==> src/rtl/dcim_pkg.sv <==
// Shared types and helpers for the DCIM bit-serial shift-and-add accumulator.
package dcim_pkg;

  // Controller states: waiting for a job, or consuming bit planes
  typedef enum logic {
    IDLE  = 1'b0,
    ACCUM = 1'b1
  } state_e;

  // Signed result width that cannot overflow for any unsigned or two's-complement job
  function automatic int acc_width(input int psumW, input int inBits);
    return psumW + inBits + 1;
  endfunction

  // Low bit index of lane idx inside a packed bus of width-bit lanes
  function automatic int sliceLo(input int idx, input int width);
    return idx * width;
  endfunction

endpackage

==> src/rtl/dcim_shift_acc_lane.sv <==
// One accumulator column: first-plane load (optionally negated) or shift-and-add.
module dcim_shift_acc_lane
  import dcim_pkg::*;
#(
  parameter int PSUM_W = 6,
  parameter int ACC_W  = 15
) (
  input  logic                    clk,
  input  logic                    rst_b,
  input  logic                    init_i,
  input  logic                    beat_i,
  input  logic                    first_i,
  input  logic                    negate_i,
  input  logic [PSUM_W-1:0]       psum_i,
  output logic signed [ACC_W-1:0] sum_o
);

  logic signed [ACC_W-1:0] acc_q;
  logic signed [ACC_W-1:0] acc_d;
  logic signed [ACC_W-1:0] pExt;

  assign pExt = signed'({{(ACC_W-PSUM_W){1'b0}}, psum_i});

  // Value this lane takes if the current cycle is a beat; MSB plane carries negative weight in signed mode
  always_comb begin
    sum_o = (acc_q <<< 1) + pExt;
    if (first_i) begin
      sum_o = negate_i ? -pExt : pExt;
    end
  end

  // Clear on job start, update on beat, otherwise hold across gaps
  always_comb begin
    acc_d = acc_q;
    if (init_i) begin
      acc_d = '0;
    end else if (beat_i) begin
      acc_d = sum_o;
    end
  end

  // Accumulator register
  always_ff @(posedge clk or negedge rst_b) begin
    if (!rst_b) begin
      acc_q <= '0;
    end else begin
      acc_q <= acc_d;
    end
  end

endmodule

==> src/rtl/dcim_shift_accumulator.sv <==
// Multi-column bit-serial accumulator: FSM, plane counter, mode latch, handshakes and result register.
module dcim_shift_accumulator
  import dcim_pkg::*;
#(
  parameter int  NUM_COL = 8,
  parameter int  PSUM_W  = 6,
  parameter int  IN_BITS = 8,
  localparam int ACC_W   = acc_width(PSUM_W, IN_BITS)
) (
  input  logic                       clk,
  input  logic                       rst_b,
  input  logic                       start,
  input  logic                       signed_mode,
  input  logic                       clear,
  input  logic                       psum_valid,
  output logic                       psum_ready,
  input  logic [NUM_COL*PSUM_W-1:0]  psum,
  output logic                       out_valid,
  input  logic                       out_ready,
  output logic [NUM_COL*ACC_W-1:0]   acc_out,
  output logic                       busy
);

  localparam int CNT_W = (IN_BITS > 1) ? $clog2(IN_BITS) : 1;
  localparam logic [CNT_W-1:0] FIRST_CNT = CNT_W'(IN_BITS - 1);

  state_e                     state_q, state_d;
  logic [CNT_W-1:0]           bitCnt_q, bitCnt_d;
  logic                       signedMode_q, signedMode_d;
  logic [NUM_COL*ACC_W-1:0]   accOut_q, accOut_d;
  logic                       outValid_q, outValid_d;
  logic [NUM_COL*ACC_W-1:0]   laneSum;
  logic                       jobStart;
  logic                       beat;
  logic                       lastPlane;
  logic                       firstPlane;
  logic                       lastBeat;

  assign lastPlane  = (bitCnt_q == '0);
  assign firstPlane = (bitCnt_q == FIRST_CNT);
  assign jobStart   = (state_q == IDLE) && start;
  assign psum_ready = (state_q == ACCUM) && !clear && !(lastPlane && outValid_q && !out_ready);
  assign beat       = psum_valid && psum_ready;
  assign lastBeat   = beat && lastPlane;
  assign busy       = (state_q == ACCUM);
  assign out_valid  = outValid_q;
  assign acc_out    = accOut_q;

  // Next-state logic: start opens a job, last accepted plane or clear returns to idle
  always_comb begin
    state_d      = state_q;
    bitCnt_d     = bitCnt_q;
    signedMode_d = signedMode_q;
    case (state_q)
      IDLE: begin
        if (start) begin
          state_d      = ACCUM;
          bitCnt_d     = FIRST_CNT;
          signedMode_d = signed_mode;
        end
      end
      ACCUM: begin
        if (clear) begin
          state_d = IDLE;
        end else if (beat) begin
          if (lastPlane) begin
            state_d = IDLE;
          end else begin
            bitCnt_d = bitCnt_q - CNT_W'(1);
          end
        end
      end
      default: state_d = IDLE;
    endcase
  end

  // FSM, plane counter and mode latch registers
  always_ff @(posedge clk or negedge rst_b) begin
    if (!rst_b) begin
      state_q      <= IDLE;
      bitCnt_q     <= '0;
      signedMode_q <= 1'b0;
    end else begin
      state_q      <= state_d;
      bitCnt_q     <= bitCnt_d;
      signedMode_q <= signedMode_d;
    end
  end

  // One accumulator lane per column
  for (genvar c = 0; c < NUM_COL; c++) begin : gLane
    dcim_shift_acc_lane #(
      .PSUM_W (PSUM_W),
      .ACC_W  (ACC_W)
    ) uLane (
      .clk      (clk),
      .rst_b    (rst_b),
      .init_i   (jobStart),
      .beat_i   (beat),
      .first_i  (firstPlane),
      .negate_i (signedMode_q),
      .psum_i   (psum[sliceLo(c, PSUM_W) +: PSUM_W]),
      .sum_o    (laneSum[sliceLo(c, ACC_W) +: ACC_W])
    );
  end

  // Result register: loads on last beat, otherwise drains on handshake
  always_comb begin
    accOut_d   = accOut_q;
    outValid_d = outValid_q;
    if (lastBeat) begin
      accOut_d   = laneSum;
      outValid_d = 1'b1;
    end else if (outValid_q && out_ready) begin
      outValid_d = 1'b0;
    end
  end

  // Result and valid registers
  always_ff @(posedge clk or negedge rst_b) begin
    if (!rst_b) begin
      accOut_q   <= '0;
      outValid_q <= 1'b0;
    end else begin
      accOut_q   <= accOut_d;
      outValid_q <= outValid_d;
    end
  end

endmodule

==> config.mk <==
export PLATFORM = asap7
export DESIGN_NAME = dcim_shift_accumulator
export DESIGN_NICKNAME = d
export VERILOG_FILES = /design/src/rtl/dcim_pkg.sv /design/src/rtl/dcim_shift_acc_lane.sv /design/src/rtl/dcim_shift_accumulator.sv
export SDC_FILE = /design/constraint.sdc
export NUM_CORES = 1
export LEC_CHECK = 0
export BUFFER_PORTS_ARGS = -buffer_cell BUFx2_ASAP7_75t_R
export CAP_MARGIN = 10
export CORE_MARGIN = 2.5
export CORE_UTILIZATION = 30
export CORNER = BC
export DETAILED_ROUTE_END_ITERATION = 10
export HOLD_SLACK_MARGIN = 8.0
export SYNTH_ARGS = -nofsm -noshare
export SYNTH_HDL_FRONTEND = slang
export SYNTH_SLANG_ARGS = --single-unit
==> constraint.sdc <==
# times in ps, capacitances in fF
create_clock -name clk -period 360 [get_ports clk]
set_input_delay 36 -clock clk [delete_from_list [all_inputs] [get_ports clk]]
set_output_delay 36 -clock clk [all_outputs]
set_load 5 [all_outputs]
After elaboration in Yosys (flattened, before gate mapping)
Index checks and enable logic that the tools add are counted.
{"block": "op_classes", "n_mul": 0, "n_bitwise": 1, "muxes": 44, "reduce_logical": 16, "n_eq_ne": 5, "shift": 0, "div": 0, "order_cmp": 0, "addsub": 17}
{"op": "2-to-1 mux 15 bit", "count": 16}
{"op": "2-to-1 mux 14 bit", "count": 16}
{"op": "adder 15 x 7 -> 15 bit", "count": 8}
{"op": "negation 6 -> 15 bit", "count": 8}
{"op": "2-to-1 mux 3 bit", "count": 4}
{"op": "logical AND 1 bit", "count": 8}
{"op": "2-to-1 mux 1 bit", "count": 6}
{"op": "!= test 2 bit, second input constant", "count": 3}
{"op": "case mux 3 bit (2 select lines)", "count": 1}
{"op": "AND reduction 4 bit", "count": 1}
{"op": "nonzero test 2 bit", "count": 2}
{"op": "== test 3 bit, second input constant", "count": 1}
{"op": "logical NOT 1 bit", "count": 3}
{"op": "logical NOT 3 bit", "count": 1}
{"op": "subtractor 3 x 1 -> 3 bit, second input constant", "count": 1}
{"op": "!= test 2 x 1 -> 1 bit, second input constant", "count": 1}
{"op": "case mux 1 bit (2 select lines)", "count": 1}
{"op": "AND reduction 2 bit", "count": 1}
{"op": "inverter 1 bit", "count": 1}
{"block": "totals", "output_inout_bits": 123, "mem_bits_rw": 0, "rom_bits": 0, "input_bits": 55, "register_bits": 238, "mem_count": 0, "latchBits": 0, "elab_cells": 96}

Logic depth before layout (Yosys ltp)
Gate-level depths: netlist of the first run.
{"block": "depth", "ltp_word": 9, "ltp_mapped": 10, "depth_no_buf": 10}

Hierarchy
A second synthesis of the first run with hierarchy kept.
{"block": "hier_totals", "cells_unflattened": 2126, "area_unflattened_um2": 274.060}
{"mod": "dcim_shift_acc_lane", "seq_area_each_um2": 5.307, "area_per_inst_um2": 24.057, "instances": 8, "cells_per_inst": 197}
{"mod": "dcim_shift_accumulator", "seq_area_each_um2": 47.764, "area_per_inst_um2": 81.604, "instances": 1, "cells_per_inst": 550}

Worst setup path after synthesis of the first run
Ideal clock, no wire load.
{"block": "synth_path", "kind": "register to register", "start": "reg gLane[0].uLane.acc_q[0]", "end": "reg gLane[0].uLane.acc_q[13]", "setup_time_ps": 14.9, "n_path_buf": 0, "period_less_slack_ps": 234.2, "t_required_ps": 345.1, "setup_slack_ps": 125.8, "arrival_time_ps": 219.3, "stages_incl_launch_ff": 10, "path_cell_list": "DFFASRHQNx1 -> INVx1 -> AND2x2 -> FAx1 -> MAJx2 -> MAJx2 -> AND2x2 -> OR4x1 -> XNOR2x2 -> AO221x1"}
{"block": "synth_via", "elab_chain_len": 4}
{"element": "from (decl)", "line_no": "dcim_shift_acc_lane.sv:18", "source": "logic signed [ACC_W-1:0] acc_q;"}
{"element": "from (signal assigned)", "line_no": "dcim_shift_acc_lane.sv:45", "source": "acc_q <= '0;"}
{"element": "from (signal assigned)", "line_no": "dcim_shift_acc_lane.sv:47", "source": "acc_q <= acc_d;"}
{"element": "adder 15 x 7 -> 15 bit", "line_no": "dcim_shift_acc_lane.sv:26", "source": "sum_o = (acc_q <<< 1) + pExt;"}
{"element": "2-to-1 mux 15 bit", "line_no": "dcim_shift_acc_lane.sv:27", "source": "if (first_i) begin"}
{"element": "2-to-1 mux 14 bit", "line_no": "dcim_shift_acc_lane.sv:37", "source": "end else if (beat_i) begin"}
{"element": "2-to-1 mux 14 bit", "line_no": "dcim_shift_acc_lane.sv:35", "source": "if (init_i) begin"}
Every way passes these cells. The select of a mux whose other input is x is not followed.
A chain may end at the register's enable or synchronous reset.

Worst setup path after layout of the first run
{"block": "layout_path", "start": "reg bitCnt_q[2]", "end": "out psum_ready"}
{"block": "layout_via", "elab_chain_len": 5}
{"element": "from (decl)", "line_no": "dcim_shift_accumulator.sv:28", "source": "logic [CNT_W-1:0] bitCnt_q, bitCnt_d;"}
{"element": "from (signal assigned)", "line_no": "dcim_shift_accumulator.sv:85", "source": "bitCnt_q <= bitCnt_d;"}
{"element": "logical NOT 3 bit", "line_no": "dcim_shift_accumulator.sv:39", "source": "assign lastPlane = (bitCnt_q == '0);"}
{"element": "logical AND 1 bit (2 in a row)", "line_no": "dcim_shift_accumulator.sv:42", "source": "assign psum_ready = (state_q == ACCUM) && !clear && !(lastPlane && outValid_q && !out_ready);"}
{"element": "logical NOT 1 bit", "line_no": "dcim_shift_accumulator.sv:42"}
{"element": "logical AND 1 bit", "line_no": "dcim_shift_accumulator.sv:42"}
{"element": "to (decl)", "line_no": "dcim_shift_accumulator.sv:16", "source": "output logic psum_ready,"}
Every way passes these cells.

==> metrics.txt, run 1 <==
status completed; cells taking the most area after synthesis DFFASRHQNx1, XNOR2x2, AO21x1, INVx1, AND2x2; area grow syn2layout 17.6%; CTS Sinks 238; row count between 90 and 100; Routed WL 5910 um; Worst EP arrival approximately 280 ps; Yosys top cell area share roughly 42%; fin area between 200 and 300 um^2; Tot Pwr approximately 2.7 mW; CTS root buf BUFx8; Final Setup Violations 0; RSZ-0062 raised after global routing false; clk_skew between 7 and 8 ps; H-tree depth 1; VDD IR max around 4000 uV; Worst Path Required about 320 ps; total track usage 6.84%; Antenna diodes 0; port bufs about 180; synthesized area per cell between 0.1 and 0.15 um^2; Final Max Tran Viols 0; sequential area share after synthesis 42.2%; commonest non-fill, non-tap cell in the layout INVx1; Synth Instances 1523; first-pass GRT wire length 8680 um; initial core utilization 30.3%; Synth area leader DFFASRHQNx1; Netlist Area Pre-Place 214 um^2; non-filler cells, final between 2000 and 2500; CP endpoint kind primary output; via/cell ratio 7.26; grt ovf 0; worst slew pin tran 230 ps; Async SR Flop Fraction 100%; crit path max fanout 32; Placed Instances between 2000 and 2500; cts hold-fix bufs between 40 and 50; nature of the critical path startpoint flop; DRC viols 0; dominant synthesized flop cell DFFASRHQNx1; #FFs+latches synth between 200 and 250; post-route minimum period between 300 and 400 ps; die height between 30 and 40 um; Distinct cells, synth a little under 50; cts bufs inserted 15; Syn. warnings 1; Worst Path Class, Setup flop to primary output; worst setup margin roughly 41 ps; core area a little over 700 um^2; HP Class input port to asynchronous set/reset pin; DPL Wire Length 4420 um; via count around 16000; most frequent cells in the layout INVx1, DFFASRHQNx1, TIEHIx1; Slew HR between 20% and 30%; # IOs around 180; Routed Antenna Nets 0; post-cts resize count 0; worst-case clock buffer depth 3; DP Area 242 um^2; maxcap violations 0; GPL Wtd Cong 0.573; die width roughly 32 um; CTS tree done; vias in the first global route approximately 14000; Reg clk slew, reported paths approximately 14 ps; die area approximately 1000 um^2; post-CTS setup buffer count 0; Tcrit/Tclk final 88.6%; final setup TNS 0 ps; share of cells above drive strength 1 roughly a third; final net count slightly above 2000; Routed WL per cell between 2 and 3 um; Hold Vio Cnt, Final 0; initial DRC count 430; router iterations before antenna repair 4; Leak ~140 nW; largest net degree at the start of global routing 84; Setup WS pre-CTS between 70 and 80 ps; Power per Cell Area 10600 nW/um^2; fmax 3140 MHz; later-pin clock latency in the skew report approximately 68 ps
## path summary, 6_finish.rpt
path	end	from	cells after the start	slack, ps
max reg2reg	gLane[3].uLane.acc_q[8]	bitCnt_q[2]	7	70
min	gLane[7].uLane.acc_q[13]	rst_b	4	10
min reg2reg	gLane[5].uLane.acc_q[1]	gLane[5].uLane.acc_q[1]	1	39
max	psum_ready	bitCnt_q[2]	6	41
max in group asynchronous	acc_out[70]	rst_b	4	271
min in group clk	gLane[1].uLane.acc_q[1]	psum[7]	3	12
## Yosys cell counts (all sizes together), types with 2 or more instances
library cell	instances
AO32	35
AO221	50
BUF	81
AO21	149
AO31	8
NOR2	39
OA31	4
OAI21	24
OR4	19
FA	8
OA222	4
XOR2	16
AOI22	5
NOR3	5
OR3	46
AO22	18
AOI21	20
OR2	18
OAI22	23
MAJ	23
AND2	113
AND5	3
AND3	43
AND4	10
NAND3	2
OA211	24
OR5	13
OA21	63
NAND2	37
DFFASRHQN	238
XNOR2	105
INV	272
## power breakdown
part | switching, mW | internal (mW)
Clock | 0.389 | 0.400
Combinational | 0.508 | 0.493
Sequential | 0.108 | 0.767
Total | 1.00 | 1.66
## through the flow
| stage | hold slack [ps] | utilization, % |
|---|---|---|
| floorplan | 19.1 | - |
| global placement | 38.3 | 34.3 |
| detailed placement | 39.1 | 34.3 |
| CTS | 8.22 | 35.7 |
| global route | 8.21 | 35.7 |
| finish | 9.58 | 35.7 |
## per-layer routing
metal  global-route usage (%)  wire [um]  up-vias
M1                          -          -     5755
M2                       15.7       2220     9145
M3                       13.3       2740      987
M4                       2.72        704      157
M5                       1.81        239        0
M6                          0          0        0
M7                          0          0        -
## cells by family (layout without fill, tap and decap cells)
family	Yosys count	after routing	synth area share [%]
AOI/OAI and AO/OA	431	431	23.1
buffers and inverters	353	557	8.41
and+or+nand+nor	348	348	15.0
DFF	238	238	42.2
xor gates and xnor gates	121	121	9.09
adders and majority gates	31	31	2.18
other	1	238	0.0205
## layout make-up
type | instances | area, um^2
Timing Repair Buffer | 259 | 20.0
Tap cell | 246 | 7.17
Tie cell | 238 | 10.4
Multi-Input combinational cell | 931 | 106
Clock buffer | 18 | 4.91
Fill cell | 3456 | 453
Clock inverter | 8 | 1.01
Sequential cell | 238 | 90.2
Inverter | 272 | 12.0
## worst max-delay path, cell delays in order, from the launching register on
cell	delay, ps
DFFASRHQNx1	55
AND3x1	29
BUFx3	25
NAND2x1	13
BUFx3	37
AND2x2	29
BUFx2	20
## sequential cells by signal, indices dropped and copies added, names as in the netlist
| register | cells |
|---|---|
| acc_out | 120 |
| gLane.uLane.acc_q | 112 |
| bitCnt_q | 3 |
| busy | 1 |
| out_valid | 1 |
| signedMode_q | 1 |
Note: power is estimated with default switching activity, not from simulation.
==> inputs of run 2 (changes only) <==
Settings changed: SYNTH_HIERARCHICAL set to 1, SYNTH_MINIMUM_KEEP_SIZE set to 0.
==> metrics.txt, run 2 <==
later-pin clock latency in the skew report 69 ps (+2 ps); total track usage 6.63% (-0.21 points); die width 35.2 um (+11%); die area 1240 um^2 (+24%); CTS root buf BUFx8; Fill cells 4464 (+29%); DRC viols 0 (unchanged); fmax 3250 MHz (+3.7%); Synth area leader DFFASRHQNx1; share of cells above drive strength 1 37.7% (+3.3 points); post-cts resize count 0 (unchanged); Final Max Tran Viols 42 (+42); core area 905 um^2 (+28%); via count 21000 (+31%); DP Area 298 um^2 (+23%); maxcap violations 0 (unchanged); router iterations before antenna repair 4 (unchanged); Worst path slowest cell DFFASRHQNx1; Routed WL 7100 um (+20%); Routed Antenna Nets 0 (unchanged); port bufs 177 (unchanged); Distinct cells, synth 46 (-6.1%); CP peak stage delay 63 ps (+8 ps); Leak 174 nW (+27%); Buf/Inv on CP 3 (unchanged); Syn. warnings 40 (+39); CP endpoint kind flop; synthesized area per cell 0.129 um^2 (-8.1%); HP Class input port to flop; first-pass GRT wire length 10700 um (+23%); initial core utilization 30.3% (-0.049 points); WP depth 9 (+3); Tcrit/Tclk final 85.4% (-3.1 points); WL M3 3480 um (+27%); Worst EP arrival 359 ps (+76 ps); most frequent cells in the layout INVx1, DFFASRHQNx1, TIEHIx1; RSZ-0062 raised after global routing false; Hold Path Depth 3; cells taking the most area after synthesis DFFASRHQNx1, AND2x2, NAND2x1, INVx1, XNOR2x2; Synth Instances 2126 (+40%); failing checks slew limit; vias in the first global route 18400 (+30%); initial DRC count 442 (+2.8%); Worst Path Class, Setup flop to flop; H-tree depth 1 (unchanged); status complete, but fails checks; Final Setup Violations 0 (unchanged); Post-synth top cells INVx1, DFFASRHQNx1, AND2x2, NAND2x1, OA21x2; VDD IR max 4640 uV (+17%); crit path max fanout 14 (-56%); Async SR Flop Fraction 100% (unchanged); # IOs 178 (unchanged); row count 111 (+13%); Routed WL per cell 2.54 um (-5.0%); Slew HR -7.44% (-36 points); Yosys top cell area share 32.9% (-9.3 points); sequential area share after synthesis 32.9% (-9.3 points); area grow syn2layout 12.5%; post-route minimum period 308 ps (-11.3 ps); WL M2 2730 um (+23%); Largest register FFs 120 (unchanged); DPL Wire Length 5240 um (+19%); commonest non-fill, non-tap cell in the layout INVx1; DR WL M4 693 um (-1.6%); dominant synthesized flop cell DFFASRHQNx1; Hold Vio Cnt, Final 0 (unchanged); CTS Sinks 238 (unchanged); nature of the critical path startpoint flop; grt ovf 0 (unchanged); Worst Path Required 412 ps (+88 ps); #FFs+latches synth 238 (unchanged); Power per Cell Area 12600 nW/um^2 (+19%); CP top delay family buffers and inverters; cts bufs inserted 16 (+1); Reg clk slew, reported paths 24 ps (+11 ps); die height 35.2 um (+11%); crit path cell chain OR3x1, INVx2, BUFx3, INVx1, OA211x2, OAI21x1, AND3x1, XNOR2x2, OA21x2; via/cell ratio 7.50 (+3.4%); Antenna diodes 0 (unchanged); final net count 2573 (+28%); clk_skew 8.71 ps (+0.804 ps); largest net degree at the start of global routing 71 (-15%); final setup TNS 0 ps (unchanged); GPL Wtd Cong 0.562 (-2.1%); fin area 308 um^2 (+23%); most common cell in the netlist INVx1; worst slew pin tran 344 ps (+114 ps); worst-case clock buffer depth 3 (unchanged); post-CTS setup buffer count 0 (unchanged); cts hold-fix bufs 43 (-12%); worst reg2reg path depth 9 (+2); CTS tree done; Netlist Area Pre-Place 274 um^2 (+28%)
run 2: cell types whose count changed in the layout (fill, tap and decap cells not counted), moves of 44 or more:
cell and change:
AO21x1 -80, AND2x2 +73, OA21x2 +44, NAND2x1 +133, OR4x1 +55, AO21x2 +87, OR3x1 +46
run 2: where the power goes:
part	internal [mW]	leakage [nW]	switching (mW)
registers	0.753	24.3	0.187
clock network	0.455	6.15	0.404
logic	0.968	143	1.11
total	2.18	174	1.70
run 2: layout make-up:
class	instances	area [um^2]	share of cell area (%)
timing repair buffer	269	20.7	6.73
tie	238	10.4	3.38
tap	278	8.11	2.63
inverter	296	13.1	4.24
clock buffer	20	5.66	1.84
clock inverter	8	0.904	0.293
multi-input combinational	1451	159	51.6
sequential	238	90.2	29.3
run 2: logic make-up after synthesis:
group                    after synthesis  synth area share (%)
XOR/XNOR                              88                  5.15
AND/OR/NAND/NOR                      818                  28.5
other                                  9                 0.144
adder cells (fa/ha/maj)               16                 0.979
flip-flops                           238                  32.9
buffers and inverters                428                  8.88
AO/OA/AOI/OAI                        529                  23.4
run 2: routing by layer:
| layer | global-route usage [%] | vias up |
|---|---|---|
| M5 | 1.16 | 2 |
| M3 | 13.5 | 1040 |
| M6 | 0 | 0 |
| M4 | 2.11 | 131 |
| M7 | 0 | - |
| M2 | 15.4 | 12000 |
| M1 | - | 7863 |
run 2: final timing paths:
kind / from / end / slack, ps
max in group asynchronous: rst_b / gLane[6].uLane/acc_q[11] / 259
worst max register to register: bitCnt_q[1] / gLane[6].uLane/acc_q[5] / 52
worst max-delay path: bitCnt_q[1] / gLane[6].uLane/acc_q[5] / 52
min in group asynchronous: rst_b / acc_out[77] / 25
worst min register to register: acc_out[75] / acc_out[75] / 49
worst min-delay path: psum[15] / acc_out[33] / 10
run 2: through the flow:
step / util, % / setup slack [ps] / power (mW) / instances / hold slack [ps]
2_1_floorplan: - / 106 / 2.74 / 2355 / 19.1
3_3_place_gp: 33.0 / 56.1 / 3.02 / 2725 / 45.5
3_5_place_dp: 33.0 / 51.1 / 3.02 / 2725 / 42.9
4_1_cts: 34.1 / 45.5 / 3.90 / 2796 / 8.22
5_1_grt: 34.1 / 36.3 / 4.03 / 2798 / 8.95
6_report: 34.1 / 52.5 / 3.87 / 2798 / 9.90
run 2: worst min-delay path, cell delays in order:
cell and delay [ps]:
BUFx2 17, XNOR2x2 23, AO21x2 17
==> inputs of run 3 (changes only) <==
Settings changed: CORE_UTILIZATION 30 to 45.
==> metrics.txt, run 3 (synthesis results as in run 2) <==
Hold EP acc_out[95]; vias in the first global route 18700 (+1.2%); CTS Sinks 238 (unchanged); RSZ-0062 raised after global routing false; Final Setup Violations 0 (unchanged); Hold Vio Cnt, Final 0 (unchanged); via/cell ratio 7.78 (+3.6%); Net Switching 1.66 mW (-2.0%); Reg clk slew, reported paths 13 ps (-11 ps); Hold WS 12.0 ps (+2.11 ps); Routed Antenna Nets 0 (unchanged); crit path max fanout 25 (+11); RR Startpoint bitCnt_q[0]; H-tree depth 1 (unchanged); Worst Path Class, Setup flop to flop; first-pass GRT wire length 10300 um (-3.7%); worst slew pin tran 158 ps (-185 ps); Slew HR 50.5% (+58 points); worst reg2reg path depth 8 (-1); logic gate share of total power 53.8% (+0.3 points); commonest non-fill, non-tap cell in the layout INVx1; largest net degree at the start of global routing 65 (-8.5%); Fill cells 3276 (-27%); Hold Path Depth 3 (unchanged); FF-to-FF End gLane[3].uLane/acc_q[5]; post-cts resize count 0 (unchanged); Worst Path Required 412 ps (about the same); post-CTS setup buffer count 0 (unchanged); Worst EP arrival 380 ps (+21 ps); worst-case clock buffer depth 3 (unchanged); final net count 2550 (-0.89%); Antenna diodes 0 (unchanged); Clock Power Share 21.4% (-0.8 points); core area 598 um^2 (-34%); DRC viols 0 (unchanged); total track usage 8.70% (+2.1 points); row count 90 (-19%); router iterations before antenna repair 5 (+1); DP Area 295 um^2 (-1.3%); die width 29.7 um (-16%); status completed; Routed WL per cell 2.50 um (-1.4%); Net Sw Frac 43.8% (about the same); initial core utilization 45.8% (+16 points); port bufs 177 (unchanged); fmax 3050 MHz (-6.1%); DPL Wire Length 4880 um (-6.9%); cts bufs inserted 16 (unchanged); post-route minimum period 327 ps (+19.9 ps); Final Max Tran Viols 0 (-100%); grt ovf 0 (unchanged); share of cells above drive strength 1 37.1% (-0.62 points); clk_skew 6.23 ps (-2.47 ps); VDD IR max 4220 uV (-9.0%); final setup TNS 0 ps (unchanged); die area 881 um^2 (-29%); Leak 172 nW (-1.3%); via count 20800 (-0.91%); crit path cell chain OR3x1, INVx2, INVx1, OA211x2, OAI21x1, AND3x1, XNOR2x2, OA21x2; CP peak stage delay 65 ps (+2 ps); CTS root buf BUFx8; Tcrit/Tclk final 90.9% (+5.5 points); GPL Wtd Cong 0.567 (+1.0%); hold path startpoint psum[41]; most frequent cells in the layout INVx1, DFFASRHQNx1, TIEHIx1; HP Class input port to flop; Largest register FFs 120 (unchanged); maxcap violations 0 (unchanged); Routed WL 6700 um (-5.8%); R2R Setup Slk 33 ps (-20 ps); cell internal pwr 2.13 mW (-1.9%); CTS tree done; die height 29.7 um (-16%); initial DRC count 537 (+21%); Seq pwr share 24.8% (+0.5 points); Core Util, Final 50.7% (+17 points); nature of the critical path startpoint flop; fin area 303 um^2 (-1.6%); area grow syn2layout 10.6%; # IOs 178 (unchanged); later-pin clock latency in the skew report 66 ps (-3 ps); CP endpoint kind flop; Worst path slowest cell DFFASRHQNx1; Power per Cell Area 12500 nW/um^2 (-0.36%); cts hold-fix bufs 34 (-21%)
run 3: changes by cell type in the layout (fill, tap and decap cells not counted):
cell / change
INVx4: -3
BUFx6f: +2
INVx5: +2
BUFx12: -2
INVx3: -1
BUFx2: -8
BUFx3: -15
CKINVDCx6p67: +1
CKINVDCx5p33: -1
run 3: worst max path at each step:
stage / slack [ps] / start / depth (start not counted) / end
after detailed placement: 41 / bitCnt_q[0] / 8 / gLane[3].uLane/acc_q[5]
after floorplan: 106 / bitCnt_q[1] / 9 / gLane[5].uLane/acc_q[5]
final: 33 / bitCnt_q[0] / 8 / gLane[3].uLane/acc_q[5]
after global routing: 23 / bitCnt_q[0] / 8 / gLane[3].uLane/acc_q[5]
after global placement: 43 / bitCnt_q[0] / 8 / gLane[3].uLane/acc_q[5]
after CTS: 39 / bitCnt_q[0] / 8 / gLane[3].uLane/acc_q[5]
run 3: layout make-up:
cell class                 count  area (um^2)  area share, %
multi-input combinational   1451          159           52.5
sequential                   238         90.2           29.8
timing repair buffer         246         19.0           6.27
clock inverter                 6        0.802          0.264
inverter                     296         13.1           4.31
tap                          180         5.25           1.73
tie                          238         10.4           3.43
clock buffer                  20         5.34           1.76
run 3: power by group through the flow:
stage,Combinational (mW),Sequential (mW),Clock [mW]
3_5_place_dp,2.02,0.954,0
5_1_grt,2.13,0.951,0.853
4_1_cts,2.04,0.941,0.822
2_1_floorplan,1.87,0.864,0
6_report,2.04,0.942,0.812
3_3_place_gp,2.01,0.955,0
run 3: worst max-delay path: cells and delay by family (launching register included):
| kind | cells | cell delay [ps] |
|---|---|---|
| simple gates | 2 | 49 |
| compound gates | 3 | 70 |
| buf+inv | 2 | 94 |
| flops | 1 | 65 |
| xor+xnor | 1 | 22 |
run 3: through the flow:
| stage | instances | setup WS [ps] | power [mW] |
|---|---|---|---|
| floorplan | 2355 | 106 | 2.74 |
| finish | 2675 | 32.6 | 3.80 |
| detailed placement | 2614 | 40.8 | 2.98 |
| global placement | 2614 | 42.9 | 2.97 |
| global route | 2675 | 22.9 | 3.93 |
| CTS | 2674 | 39.4 | 3.80 |
run 3: layer usage:
| layer | wire (um) | vias to the layer above | track usage (%) |
|---|---|---|---|
| M1 | - | 7814 | - |
| M2 | 2670 | 11800 | 20.6 |
| M3 | 3250 | 1066 | 17.6 |
| M4 | 558 | 142 | 2.18 |
| M5 | 221 | 0 | 1.80 |
| M6 | 0 | 0 | 0 |
| M7 | 0 | - | 0 |
